### src/rtl/bcd_sub_serial_pkg.sv
// Shared types and constants for the serial BCD subtractor.
package bcd_sub_serial_pkg;

   localparam int BCD_RADIX = 10;
   localparam int DIGIT_W   = 4;

   typedef enum logic [1:0] {
      IDLE = 2'd0,
      RUN  = 2'd1,
      DONE = 2'd2
   } state_t;

endpackage

### src/rtl/bcd_sub_digit.sv
// Single-digit BCD subtractor with borrow; flags non-BCD operand digits.
module bcd_sub_digit
   import bcd_sub_serial_pkg::*;
(
   input  logic [DIGIT_W-1:0] x,
   input  logic [DIGIT_W-1:0] y,
   input  logic               bin,
   output logic [DIGIT_W-1:0] digit,
   output logic               bout,
   output logic               invalid
);

   // Two extra bits hold the full signed range of x - y - bin for 4-bit inputs.
   logic signed [DIGIT_W+1:0] t;

   // NOTE: combinational blocks use blocking '=' so t is read after it is computed.
   always_comb begin
      t = $signed({2'b00, x}) - $signed({2'b00, y}) - $signed({{(DIGIT_W+1){1'b0}}, bin});
      if (t < 0) begin
         digit = DIGIT_W'(t + (DIGIT_W+2)'(BCD_RADIX));
         bout  = 1'b1;
      end else begin
         digit = DIGIT_W'(t);
         bout  = 1'b0;
      end
      invalid = (x > DIGIT_W'(BCD_RADIX-1)) || (y > DIGIT_W'(BCD_RADIX-1));
   end

endmodule

### src/rtl/bcd_sub_serial.sv
// Digit-serial packed-BCD subtractor: one digit per RUN cycle, LSD first,
// result registered once on entry to DONE.
module bcd_sub_serial
   import bcd_sub_serial_pkg::*;
#(
   parameter int NDIG = 4
) (
   input  logic                    clk,
   input  logic                    rst,
   input  logic                    start,
   input  logic [DIGIT_W*NDIG-1:0] a,
   input  logic [DIGIT_W*NDIG-1:0] b,
   input  logic                    bin,
   output logic                    busy,
   output logic                    done,
   output logic [DIGIT_W*NDIG-1:0] diff,
   output logic                    bout,
   output logic                    err
);

   localparam int W  = DIGIT_W * NDIG;
   localparam int IW = (NDIG > 1) ? $clog2(NDIG) : 1;

   state_t          state_q, state_d;
   logic [IW-1:0]   idx_q;
   logic [W-1:0]    a_q, b_q, acc_q, acc_next;
   logic            borrow_q, inv_q;
   logic [DIGIT_W-1:0] x, y, dig;
   logic            dig_bout, dig_inv, last;

   assign x    = a_q[idx_q*DIGIT_W +: DIGIT_W];
   assign y    = b_q[idx_q*DIGIT_W +: DIGIT_W];
   assign last = (idx_q == IW'(NDIG-1));

   // Newest digit enters at the top so digit 0 lands in [3:0] after NDIG shifts.
   assign acc_next = (acc_q >> DIGIT_W) | (W'(dig) << (W - DIGIT_W));

   bcd_sub_digit u_digit (
      .x       (x),
      .y       (y),
      .bin     (borrow_q),
      .digit   (dig),
      .bout    (dig_bout),
      .invalid (dig_inv)
   );

   // NOTE: every output of this block gets a default first so no latch is inferred.
   always_comb begin
      state_d = state_q;
      case (state_q)
         IDLE:    if (start) state_d = RUN;
         RUN:     if (last)  state_d = DONE;
         DONE:    state_d = IDLE;
         default: state_d = IDLE;
      endcase
   end

   assign busy = (state_q == RUN);
   assign done = (state_q == DONE);

   // NOTE: sequential state uses non-blocking '<=' so all registers update together.
   always_ff @(posedge clk) begin
      if (rst) begin
         state_q  <= IDLE;
         idx_q    <= '0;
         a_q      <= '0;
         b_q      <= '0;
         acc_q    <= '0;
         borrow_q <= 1'b0;
         inv_q    <= 1'b0;
         diff     <= '0;
         bout     <= 1'b0;
         err      <= 1'b0;
      end else begin
         state_q <= state_d;
         case (state_q)
            IDLE: begin
               if (start) begin
                  a_q      <= a;
                  b_q      <= b;
                  borrow_q <= bin;
                  idx_q    <= '0;
                  acc_q    <= '0;
                  inv_q    <= 1'b0;
               end
            end
            RUN: begin
               acc_q    <= acc_next;
               borrow_q <= dig_bout;
               inv_q    <= inv_q | dig_inv;
               if (last) begin
                  // An invalid digit anywhere in the operation zeroes the result.
                  err  <= inv_q | dig_inv;
                  diff <= (inv_q | dig_inv) ? '0 : acc_next;
                  bout <= (inv_q | dig_inv) ? 1'b0 : dig_bout;
               end else begin
                  idx_q <= idx_q + 1'b1;
               end
            end
            default: ;
         endcase
      end
   end

endmodule

### config.mk
export PLATFORM = asap7
export DESIGN_NAME = bcd_sub_serial
export DESIGN_NICKNAME = d
export VERILOG_FILES = /design/src/rtl/bcd_sub_serial_pkg.sv /design/src/rtl/bcd_sub_digit.sv /design/src/rtl/bcd_sub_serial.sv
export SDC_FILE = /design/constraint.sdc
export NUM_CORES = 1
export LEC_CHECK = 0
export ABC_CLOCK_PERIOD_IN_PS = 440
export BUFFER_PORTS_ARGS = -buffer_cell BUFx2_ASAP7_75t_R
export CAP_MARGIN = 30
export CORE_MARGIN = 1
export CORE_UTILIZATION = 30
export CORNER = BC
export CTS_CLUSTER_DIAMETER = 8
export DETAILED_ROUTE_END_ITERATION = 10
export HOLD_SLACK_MARGIN = 8.0
export PLACE_DENSITY_LB_ADDON = 0.08
export SYNTH_ARGS = -nofsm -noshare
export SYNTH_HDL_FRONTEND = slang
export SYNTH_SLANG_ARGS = --single-unit
### constraint.sdc
# times in ps, capacitances in fF
create_clock -name clk -period 440 [get_ports clk]
set_clock_uncertainty 20 [all_clocks]
set_input_delay 66 -clock clk [delete_from_list [all_inputs] [get_ports clk]]
set_output_delay 66 -clock clk [all_outputs]
set_load 2 [all_outputs]
After elaboration in Yosys (flattened, before gate mapping)
Index checks and enable logic that the tools add are counted.
{"block": "op_classes", "addsub": 4, "n_lt_le_gt_ge": 3, "eq_ne": 6, "shifts": 2, "mux": 16, "bitwise_logic": 2, "n_reduce_logical": 8}
{"op": "$mux W16", "n": 2}
{"op": "$pmux W16 S2", "n": 1}
{"op": "$shiftx A16 B5 Y4", "n": 2}
{"op": "$or A12 B16 Y16", "n": 1}
{"op": "$gt A4 B4 Y1 const B", "n": 2}
{"op": "$mux W2", "n": 4}
{"op": "$pmux W2 S2", "n": 2}
{"op": "$reduce_and A2 Y1", "n": 4}
{"op": "$lt A6 B1 Y1 const B", "n": 1}
{"op": "$sub A5 B2 Y6", "n": 1}
{"op": "$sub A4 B4 Y5", "n": 1}
{"op": "$add A4 B4 Y4 const B", "n": 1}
{"op": "$eq A2 B2 Y1 const B", "n": 2}
{"op": "$mux W1", "n": 4}
{"op": "$mux W4", "n": 1}
{"op": "$ne A2 B2 Y1 const B", "n": 2}
{"op": "$pmux W1 S2", "n": 2}
{"op": "$reduce_and A3 Y1", "n": 1}
{"op": "$add A2 B1 Y2 const B", "n": 1}
{"op": "$eq A2 B1 Y1 const B", "n": 1}
{"op": "$logic_not A2 Y1", "n": 1}
{"op": "$ne A2 B1 Y1 const B", "n": 1}
{"op": "$reduce_bool A2 Y1", "n": 1}
{"op": "$logic_or A1 B1 Y1", "n": 1}
{"op": "$or A1 B1 Y1", "n": 1}
{"block": "totals", "reg_bits": 72, "in_bits": 36, "elab_cells": 51}

Longest topological paths before layout
Gate-level depths: netlist of run 1.
{"block": "logic_depth", "depth_word": 7, "mapped_depth": 16}

Modules after synthesis
From an unflattened synthesis of run 1, not the netlist that was laid out.
{"block": "unflattened", "hier_cells": 345, "hier_area_um2": 46.904}
{"mod": "bcd_sub_serial", "instances": 1, "cells_each": 303, "area_per_inst_um2": 42.311}
{"mod": "bcd_sub_digit", "instances": 1, "cells_each": 42, "area_per_inst_um2": 4.593}

Least setup slack after synthesis of run 1
Ideal clock, no wire load.
{"block": "synth_timing", "kind": "register to register", "startpoint": "register idx_q[1]", "endpoint": "register diff[15]", "arrival_time_ps": 352.0, "t_required_ps": 404.6, "setup_slack_ps": 52.7, "path_stages_with_launch": 16, "path_buffers": 3, "synth_period_minus_slack_ps": 387.3, "cell_sequence": "DFFHQNx1 -> INVx2 -> BUFx3 -> OA211x2 -> OR2x2 -> BUFx2 -> MAJx2 -> AOI21x1 -> FAx1 -> BUFx2 -> NOR2x1 -> NAND2x1 -> OA21x2 -> OA211x2 -> AND4x1 -> AO32x1"}
{"block": "synth_between", "elab_chain_cells": 7, "elab_cells_between_ends": 15}
{"element": "from (decl)", "line": "bcd_sub_serial.sv:25", "source": "logic [IW-1:0] idx_q;"}
{"element": "from (signal assigned)", "line": "bcd_sub_serial.sv:97", "source": "idx_q <= idx_q + 1'b1;"}
{"element": "$shiftx A16 B5 Y4, on equally long branches", "line": "bcd_sub_serial.sv:31, bcd_sub_serial.sv:32"}
{"element": "$sub A4 B4 Y5", "line": "bcd_sub_digit.sv:18", "source": "t = $signed({2'b00, x}) - $signed({2'b00, y}) - $signed({{(DIGIT_W+1){1'b0}}, bin});"}
{"element": "$sub A5 B2 Y6", "line": "bcd_sub_digit.sv:18"}
{"element": "$lt A6 B1 Y1 or $add A4 B4 Y4 (tied branches)", "line": "bcd_sub_digit.sv:19, bcd_sub_digit.sv:20"}
{"element": "$mux W4", "line": "bcd_sub_digit.sv:19", "source": "if (t < 0) begin"}
{"element": "$or A12 B16 Y16", "line": "bcd_sub_serial.sv:36", "source": "assign acc_next = (acc_q >> DIGIT_W) | (W'(dig) << (W - DIGIT_W));"}
{"element": "$mux W16", "line": "bcd_sub_serial.sv:94", "source": "diff <= (inv_q | dig_inv) ? '0 : acc_next;"}
{"element": "to (signal assigned)", "line": "bcd_sub_serial.sv:94"}
{"element": "to (decl)", "line": "bcd_sub_serial.sv:16", "source": "output logic [DIGIT_W*NDIG-1:0] diff,"}
Parallel ways exist; a longest one is shown, timed or not.
A chain may end at the register's enable or synchronous reset.

Worst setup path after layout of run 1
{"block": "layout_timing", "startpoint": "register idx_q[0]", "endpoint": "register acc_q[14]"}
{"block": "layout_between", "elab_chain_cells": 7, "elab_cells_between_ends": 9}
{"element": "$shiftx A16 B5 Y4, on equally long branches", "line": "bcd_sub_serial.sv:31, bcd_sub_serial.sv:32"}
{"element": "$sub A4 B4 Y5 (*)", "line": "bcd_sub_digit.sv:18"}
{"element": "$sub A5 B2 Y6 (*)", "line": "bcd_sub_digit.sv:18"}
{"element": "$lt A6 B1 Y1 or $add A4 B4 Y4 (tied branches)", "line": "bcd_sub_digit.sv:19, bcd_sub_digit.sv:20"}
{"element": "$mux W4 (*)", "line": "bcd_sub_digit.sv:19"}
{"element": "$or A12 B16 Y16 (*)", "line": "bcd_sub_serial.sv:36"}
{"element": "$pmux W16 S2 (*)", "line": "bcd_sub_serial.sv:76", "source": "case (state_q)"}
{"element": "to (signal assigned)", "line": "bcd_sub_serial.sv:88", "source": "acc_q <= acc_next;"}
{"element": "to (decl)", "line": "bcd_sub_serial.sv:26", "source": "logic [W-1:0] a_q, b_q, acc_q, acc_next;"}
Mark *: on every way between the ends. The rest lies on a longest branch, timed or not.

==> summary.md, run 1 <==
| Metric | Value |
|---|---|
| Outcome | `completed` |
| Netlist cell types | `37` |
| Xor/xnor share of the synthesized area | `0%` |
| First-pass GRT wire length | `1710 um` |
| Syn_area_per_cell | `0.139 sq um` |
| Largest family of logic cells by synthesized area | `compound AO/OA/AOI/OAI gates` |
| Cell Rows | `48` |
| Most frequent cell after synthesis | `DFFHQNx1` |
| RR Endpoint | `acc_q[14]` |
| M2 WL | `511 um` |
| Cell Count Post-Placement | `510` |
| Slew headroom | `between 50 and 60%` |
| Final Non-Filler Cells | `525` |
| Adder-cell share of the synthesized area | `1.03%` |
| Crit-path cells | `INVx5 -> AOI211x1 -> OA211x2 -> INVx8 -> FAx1 -> INVx1 -> OR5x1 -> OA221x2 -> AO211x2 -> OA211x2` |
| Worst EP required | `466 ps` |
| Seq pwr share | `41.3%` |
| CP Class | `register to register` |
| Residual DRC | `0` |
| Tmin final | `roughly 430 ps` |
| FMAX | `2.35 GHz` |
| Crit path arrival time | `452 ps` |
| Layout Area Growth over Synthesis | `12.9%` |
| Final global-route overflow total | `0` |
| Avg Vias per Cell | `6.61` |
| Share of cells above drive strength 1 | `48.5%` |
| # nets final | `465` |
| Fraction of registers with async set or reset after synthesis | `0%` |
| Simple-gate area share of the yosys netlist | `20.6%` |
| Placer Congestion | `0.527` |
| Peak VDD IR | `2120 uV` |
| Port Buffers | `55` |
| H-tree Lvls | `3` |
| Pint | `roughly 0.45 mW` |
| Setup crit start | `idx_q[0]` |
| Post-synthesis sequential area ratio | `37.7%` |
| Fin util | `34.8%` |
| Area taken by flip-flops and latches | `19.8 sq um` |
| Worst Setup EP | `acc_q[14]` |
| Startpoint Class | `register` |
| Total GRT Usage | `between 5 and 6%` |
| Fillers | `between 800 and 900` |
| Combinational share of power | `28.0%` |
| FF+latch count, synth | `~70` |
| Post-synth top cells | `68 x DFFHQNx1, 47 x OA211x2, 38 x AND2x2` |
| CP most frequent cell | `OA211x2` |
| Vias in the first global route | `3,272` |
| Pre-antenna DRT Iters | `3` |
| Final Max Tran Viols | `0` |
| M4 wire len | `78 um` |
| M3 WL | `roughly 460 um` |
| Power density over the cells | `10,800 nW/um^2` |
| Die Y | `about 15 um` |
| Final hold violations | `0` |
| Detailed placer's ending HPWL | `786 um` |
| Core Region | `171 sq um` |
| R2r startpoint | `idx_q[0]` |
| Final setup violating endpoints | `0` |
| Post-route cell area | `59.4 sq um` |
| Post-synth top flop | `DFFHQNx1` |
| Switching pwr | `0.188 mW` |
| Synth Instances | `379` |
| CP Max Fanout | `17` |
| Yosys top cell by area | `DFFHQNx1` |
| Synth Cell Area | `52.6 sq um` |
| Area of the multi-input gates | `about 28 sq um` |
| Worst slew pin tran | `145 ps` |
| CP peak stage delay | `~87 ps` |
| Root Buffer | `BUFx4` |
| Die width | `15.2 um` |
| Clock share of power | `30.7%` |
| Die area | `232 sq um` |
| Synth top area cells | `DFFHQNx1 38%, OA211x2 10%, OAI22x1 6.4%` |
| WL per Instance | `2.07 um` |
| CP Capture Type | `register` |
| Syn Nets | `417` |
| Crit share post-route | `96.8%` |
| DP Area | `57.3 sq um` |
| Hold path startpoint | `bin` |
| Crit path max-delay cell type | `FAx1` |
| Post-Route WL | `1090 um` |
| I/O pin count | `between 50 and 60` |
| Ant diodes | `0` |
| Sw frac | `29.4%` |
| Vias post-DR | `approximately 3,500` |
| Reg2reg path depth | `10` |
| R2R Setup Slk | `approximately 14 ps` |
| Synth top area share | `a little under two fifths` |
| Largest net degree at the start of global routing | `53` |
| Max-cap violations | `0` |
| CTS Buf Count | `9` |
| Clk pin slew, worst setup/hold paths | `between 15 and 20 ps` |
| Initial detailed-routing violation count | `93` |
| Unrepaired setup endpoints after global routing | `false` |
| Clock buffer depth | `2` |
| Hold Path Class | `primary input to register` |
| CTS sink count | `68` |
| Post-synthesis compound-gate area fraction | `31.6%` |
| Min-Delay Path Depth | `3` |
| Initial Util | `a little under a third` |
| CTS tree | `done` |
| P_leak | `36.4 nW` |
| Antenna Nets Post-Route | `0` |
| Synthesis Warnings | `1` |
| Worst-Skew Late Latency | `47 ps` |
[cell usage in the layout, fill, tap and decap left out]
cell type / count
AOI211x1: 7
BUFx4: 9
BUFx3: 8
AOI22x1: 1
OR2x2: 13
BUFx24: 1
AND5x2: 1
NAND2x1: 37
AO33x2: 1
AND2x2: 38
AO221x1: 1
FAx1: 2
INVx1: 37
AND4x1: 3
BUFx12: 2
INVx2: 1
AO211x2: 10
NAND3x1: 1
OR3x1: 6
OAI21x1: 4
OA21x2: 10
AND2x4: 2
OR4x1: 3
INVx8: 1
OR5x1: 2
AOI21x1: 3
OA211x2: 47
OA221x2: 1
NOR2x1: 6
OAI22x1: 23
DFFHQNx1: 68
MAJx2: 1
INVx5: 1
AO21x1: 8
AO32x1: 3
BUFx6f: 1
OA31x2: 3
AND3x1: 6
BUFx2: 57
[worst max-delay path, delay by kind of cell, from the launching register on]
kind / cells / cell delay (ps)
adders and majority gates: 1 / 87
and+or+nand+nor: 1 / 38
DFF: 1 / 67
buffers and inverters: 3 / 74
AOI/OAI and AO/OA: 5 / 133
[power by group through the flow]
| stage | Clock (mW) | Combinational, mW | Sequential, mW |
|---|---|---|---|
| after global routing | 0.208 | 0.188 | 0.264 |
| after detailed placement | 0 | 0.177 | 0.272 |
| after CTS | 0.201 | 0.180 | 0.264 |
| after floorplan | 0 | 0.161 | 0.269 |
| final | 0.196 | 0.179 | 0.264 |
| after global placement | 0 | 0.176 | 0.272 |
[how the worst min path moves through the flow]
stage | to | slack [ps]
after floorplan | diff[12] | 27
after global placement | diff[15] | 26
after detailed placement | diff[15] | 26
after CTS | borrow_q | 12
after global routing | borrow_q | 11
final | borrow_q | 15
[cell type report]
type	instances	share of cell area [%]
multi-input combinational	243	47.2
tap	96	4.71
sequential	68	33.4
inverter	40	3.24
clock buffer	13	3.19
timing repair buffer	65	8.30
[metrics by stage]
stage	power [mW]	setup WS [ps]	hold slack [ps]	setup TNS, ps
floorplan	0.430	52.7	26.7	0
CTS	0.645	15.6	12.0	0
detailed placement	0.449	-23.2	26.2	-64.2
global placement	0.448	-12.8	26.5	-27.4
global route	0.660	1.64	10.9	0
finish	0.639	14.0	14.5	0
[layer usage]
layer / share of wire, % / global-route usage [%]
M6: 0 / 0
M4: 7.2 / 2.20
M2: 47 / 14.8
M3: 42 / 10.1
M5: 3.4 / 2.38
M7: 0 / 0
[kinds of logic after synthesis]
family                   Yosys count
AO/OA/AOI/OAI                    122
AND/OR/NAND/NOR                  118
buffers and inverters             68
flip-flops                        68
adder cells (fa/ha/maj)            3
[state kept, by name, indices dropped and copies added, names as in the netlist]
signal and cells:
idx_q 2, acc_q 12, state_q 2, err 1, bout 1, a_q 16
borrow_q 1, inv_q 1, diff 16, b_q 16
[what timing repair did]
| action | in CTS | in global routing |
|---|---|---|
| hold buffers | 1 | 0 |
| endpoints found under the setup margin | 4 | 0 |
| resized for setup | 0 | 0 |
| hold endpoints to repair | 2 | 0 |
| setup buffers | 1 | 0 |
Power figures use the tool's default switching activity.
==> run 2: changes to the inputs <==
--- a/config.mk
+++ b/config.mk
@@ -5,12 +5,15 @@
 export SDC_FILE = /design/constraint.sdc
 export NUM_CORES = 1
 export LEC_CHECK = 0
-export ABC_CLOCK_PERIOD_IN_PS = 440
+export ABC_CLOCK_PERIOD_IN_PS = 351
 export BUFFER_PORTS_ARGS = -buffer_cell BUFx2_ASAP7_75t_R
 export CAP_MARGIN = 30
+export CELL_PAD_IN_SITES_DETAIL_PLACEMENT = 0
+export CELL_PAD_IN_SITES_GLOBAL_PLACEMENT = 1
 export CORE_MARGIN = 1
 export CORE_UTILIZATION = 30
 export CORNER = BC
+export CTS_BUF_LIST = BUFx8_ASAP7_75t_R BUFx16f_ASAP7_75t_R
 export CTS_CLUSTER_DIAMETER = 8
 export DETAILED_ROUTE_END_ITERATION = 10
 export HOLD_SLACK_MARGIN = 8.0
==> constraint.sdc (replaced) <==
# times in ps, capacitances in fF
create_clock -name clk -period 351 [get_ports clk]
set_clock_uncertainty 20 [all_clocks]
set_input_delay 52.65 -clock clk [delete_from_list [all_inputs] [get_ports clk]]
set_output_delay 52.65 -clock clk [all_outputs]
set_load 2 [all_outputs]
==> summary.md, run 2 (same netlist as run 1, synthesis figures left out) <==
| Metric | Value |
|---|---|
| Outcome | `completed` |
| I/O pin count | `56 (unchanged)` |
| Fin util | `37.7% (+2.9 points)` |
| M4 wire len | `73 um (-6.4%)` |
| Max-cap violations | `0 (unchanged)` |
| First-pass GRT wire length | `1770 um (+3.6%)` |
| Residual DRC | `0 (unchanged)` |
| Vias post-DR | `3,662 (+5.6%)` |
| Setup WS pre-CTS | `-45.2 ps (-22.0 ps)` |
| Leading cell type in the layout, fill and taps excluded | `DFFHQNx1` |
| Total GRT Usage | `6.16% (+0.19 points)` |
| Fin worst setup slack | `10.2 ps (-3.87 ps)` |
| Worst slew pin tran | `178 ps (+32.4 ps)` |
| Die width | `15.2 um (unchanged)` |
| Hold path startpoint | `b[9]` |
| Port Buffers | `55 (unchanged)` |
| CP Class | `register to register` |
| Min-Delay Path Depth | `2 (-1)` |
| CP Max Fanout | `7 (-10)` |
| Core Region | `171 sq um (unchanged)` |
| Worst-Skew Late Latency | `41 ps (-6 ps)` |
| CTS sink count | `68 (unchanged)` |
| Final global-route overflow total | `0 (unchanged)` |
| Vias in the first global route | `3,502 (+7.0%)` |
| Final Max Tran Viols | `0 (unchanged)` |
| Ant diodes | `0 (unchanged)` |
| P_leak | `41.6 nW (+14%)` |
| Crit share post-route | `97.1% (+0.29 points)` |
| Tmin final | `341 ps (-85.1 ps)` |
| Antenna Nets Post-Route | `0 (unchanged)` |
| H-tree Lvls | `3 (unchanged)` |
| CTS tree | `done` |
| Min-Delay Endpoint | `b_q[9]` |
| M2 WL | `503 um (-1.6%)` |
| Peak VDD IR | `2700 uV (+27%)` |
| CTS Buf Count | `9 (unchanged)` |
| Detailed placer's ending HPWL | `841 um (+7.0%)` |
| Share of cells above drive strength 1 | `53.8% (+5.3 points)` |
| Power density over the cells | `14,100 nW/um^2 (+31%)` |
| # nets final | `507 (+9.0%)` |
| Post-Route WL | `1140 um (+4.7%)` |
| Placer Congestion | `0.537 (+1.9%)` |
| DP Area | `61.0 sq um (+6.4%)` |
| Initial Util | `30.8% (unchanged)` |
| Power Total | `0.910 mW (+43%)` |
| Largest net degree at the start of global routing | `68 (+28%)` |
| FMAX | `2.93 GHz (+25%)` |
| R2R Setup Slk | `10 ps (-4 ps)` |
| Root Buffer | `BUFx8` |
| Cell Rows | `48 (unchanged)` |
| Die area | `232 sq um (unchanged)` |
| R2r startpoint | `idx_q[0]` |
| Layout Area Growth over Synthesis | `22.4%` |
| RR Endpoint | `acc_q[15]` |
| M3 WL | `526 um (+15%)` |
| Largest regs | `a_q: 16 flops, b_q: 16 flops, diff: 16 flops` |
| Reg2reg path depth | `15 (+5)` |
| Unrepaired setup endpoints after global routing | `false` |
| Crit path arrival time | `354 ps (-98 ps)` |
| Worst EP required | `364 ps (-102 ps)` |
| Final hold violations | `0 (unchanged)` |
| Clk pin slew, worst setup/hold paths | `13 ps (-5 ps)` |
| Clock buffer depth | `2 (unchanged)` |
| Avg Vias per Cell | `6.42 (-2.8%)` |
| Pre-antenna DRT Iters | `4 (+1)` |
| Startpoint Class | `register` |
| WL per Instance | `1.99 um (-3.6%)` |
| Slew headroom | `44.5% (-10 points)` |
| Final setup violating endpoints | `0 (unchanged)` |
| Post-route cell area | `64.4 sq um (+8.5%)` |
| Fillers | `865 (+8.0%)` |
| Die Y | `15.2 um (unchanged)` |
| Initial detailed-routing violation count | `80 (-14%)` |
| Commonest cells after routing, fill and taps aside | `68 x DFFHQNx1, 57 x BUFx2, 47 x OA211x2` |
| CP Capture Type | `register` |
| Hold Path Class | `primary input to register` |
run 2: changes by cell type in the layout (fill, tap and decap cells not counted), moves of 2 or more:
cell     previous run  this run
BUFx3               8        45
INVx5               1         3
BUFx4               9         0
BUFx6f              1         4
BUFx8               0        10
BUFx12              2         0
BUFx16f             0         2
run 2: worst max-delay path, cell delays in order, from the launching register on:
cell and delay, ps:
DFFHQNx1 43, BUFx6f 18, AND2x2 16, AO211x2 18, OA211x2 29, INVx8 6
MAJx2 20, AOI21x1 12, FAx1 32, BUFx3 22, NOR2x2 11, NAND2x1 8
OA21x2 16, OA211x2 19, AND4x1 23, AO32x1 18
run 2: power breakdown:
part / switching (mW) / internal (mW)
Combinational: 0.126 / 0.136
Sequential: 0.0147 / 0.315
Clock: 0.130 / 0.188
Total: 0.271 / 0.639
run 2: layout make-up:
cell class | count | area, sq um | share of cell area, %
Multi-Input combinational cell | 243 | 28.1 | 43.6
Sequential cell | 68 | 19.8 | 30.8
Timing Repair Buffer | 107 | 8.79 | 13.6
Tap cell | 96 | 2.80 | 4.35
Clock buffer | 12 | 2.39 | 3.71
Inverter | 40 | 1.92 | 2.99
Clock inverter | 4 | 0.598 | 0.928
run 2: worst max path at each step:
stage / endpoint / start / slack (ps) / cells past startpoint
floorplan: diff[15] / idx_q[1] / -27 / 15
global placement: diff[15] / idx_q[0] / -40 / 14
detailed placement: diff[15] / idx_q[0] / -45 / 14
CTS: diff[15] / idx_q[0] / 8 / 15
global route: acc_q[15] / idx_q[0] / 0.5 / 15
finish: acc_q[15] / idx_q[0] / 10 / 15
run 2: per-stage QoR:
| step | TNS (ps) | instances | hold slack, ps |
|---|---|---|---|
| 2_1_floorplan | -90.6 | 379 | 26.7 |
| 3_3_place_gp | -196 | 550 | 26.4 |
| 3_5_place_dp | -220 | 550 | 26.4 |
| 4_1_cts | 0 | 570 | 9.67 |
| 5_1_grt | 0 | 570 | 8.76 |
| 6_report | 0 | 570 | 10.8 |
run 2: layer usage:
metal,GRT usage [%],part of all wire [%]
M3,11.7,46
M4,2.51,6.4
M7,0,0
M2,14.0,44
M5,1.93,2.9
M6,0,0
run 2: timing repair:
action,in CTS,in global routing
setup buffers,2,0
pin swaps,2,5
gates resized for setup,0,2
endpoints found under the hold margin,2,0
setup endpoints to repair,8,2
hold buffers,2,0
cloned,0,0
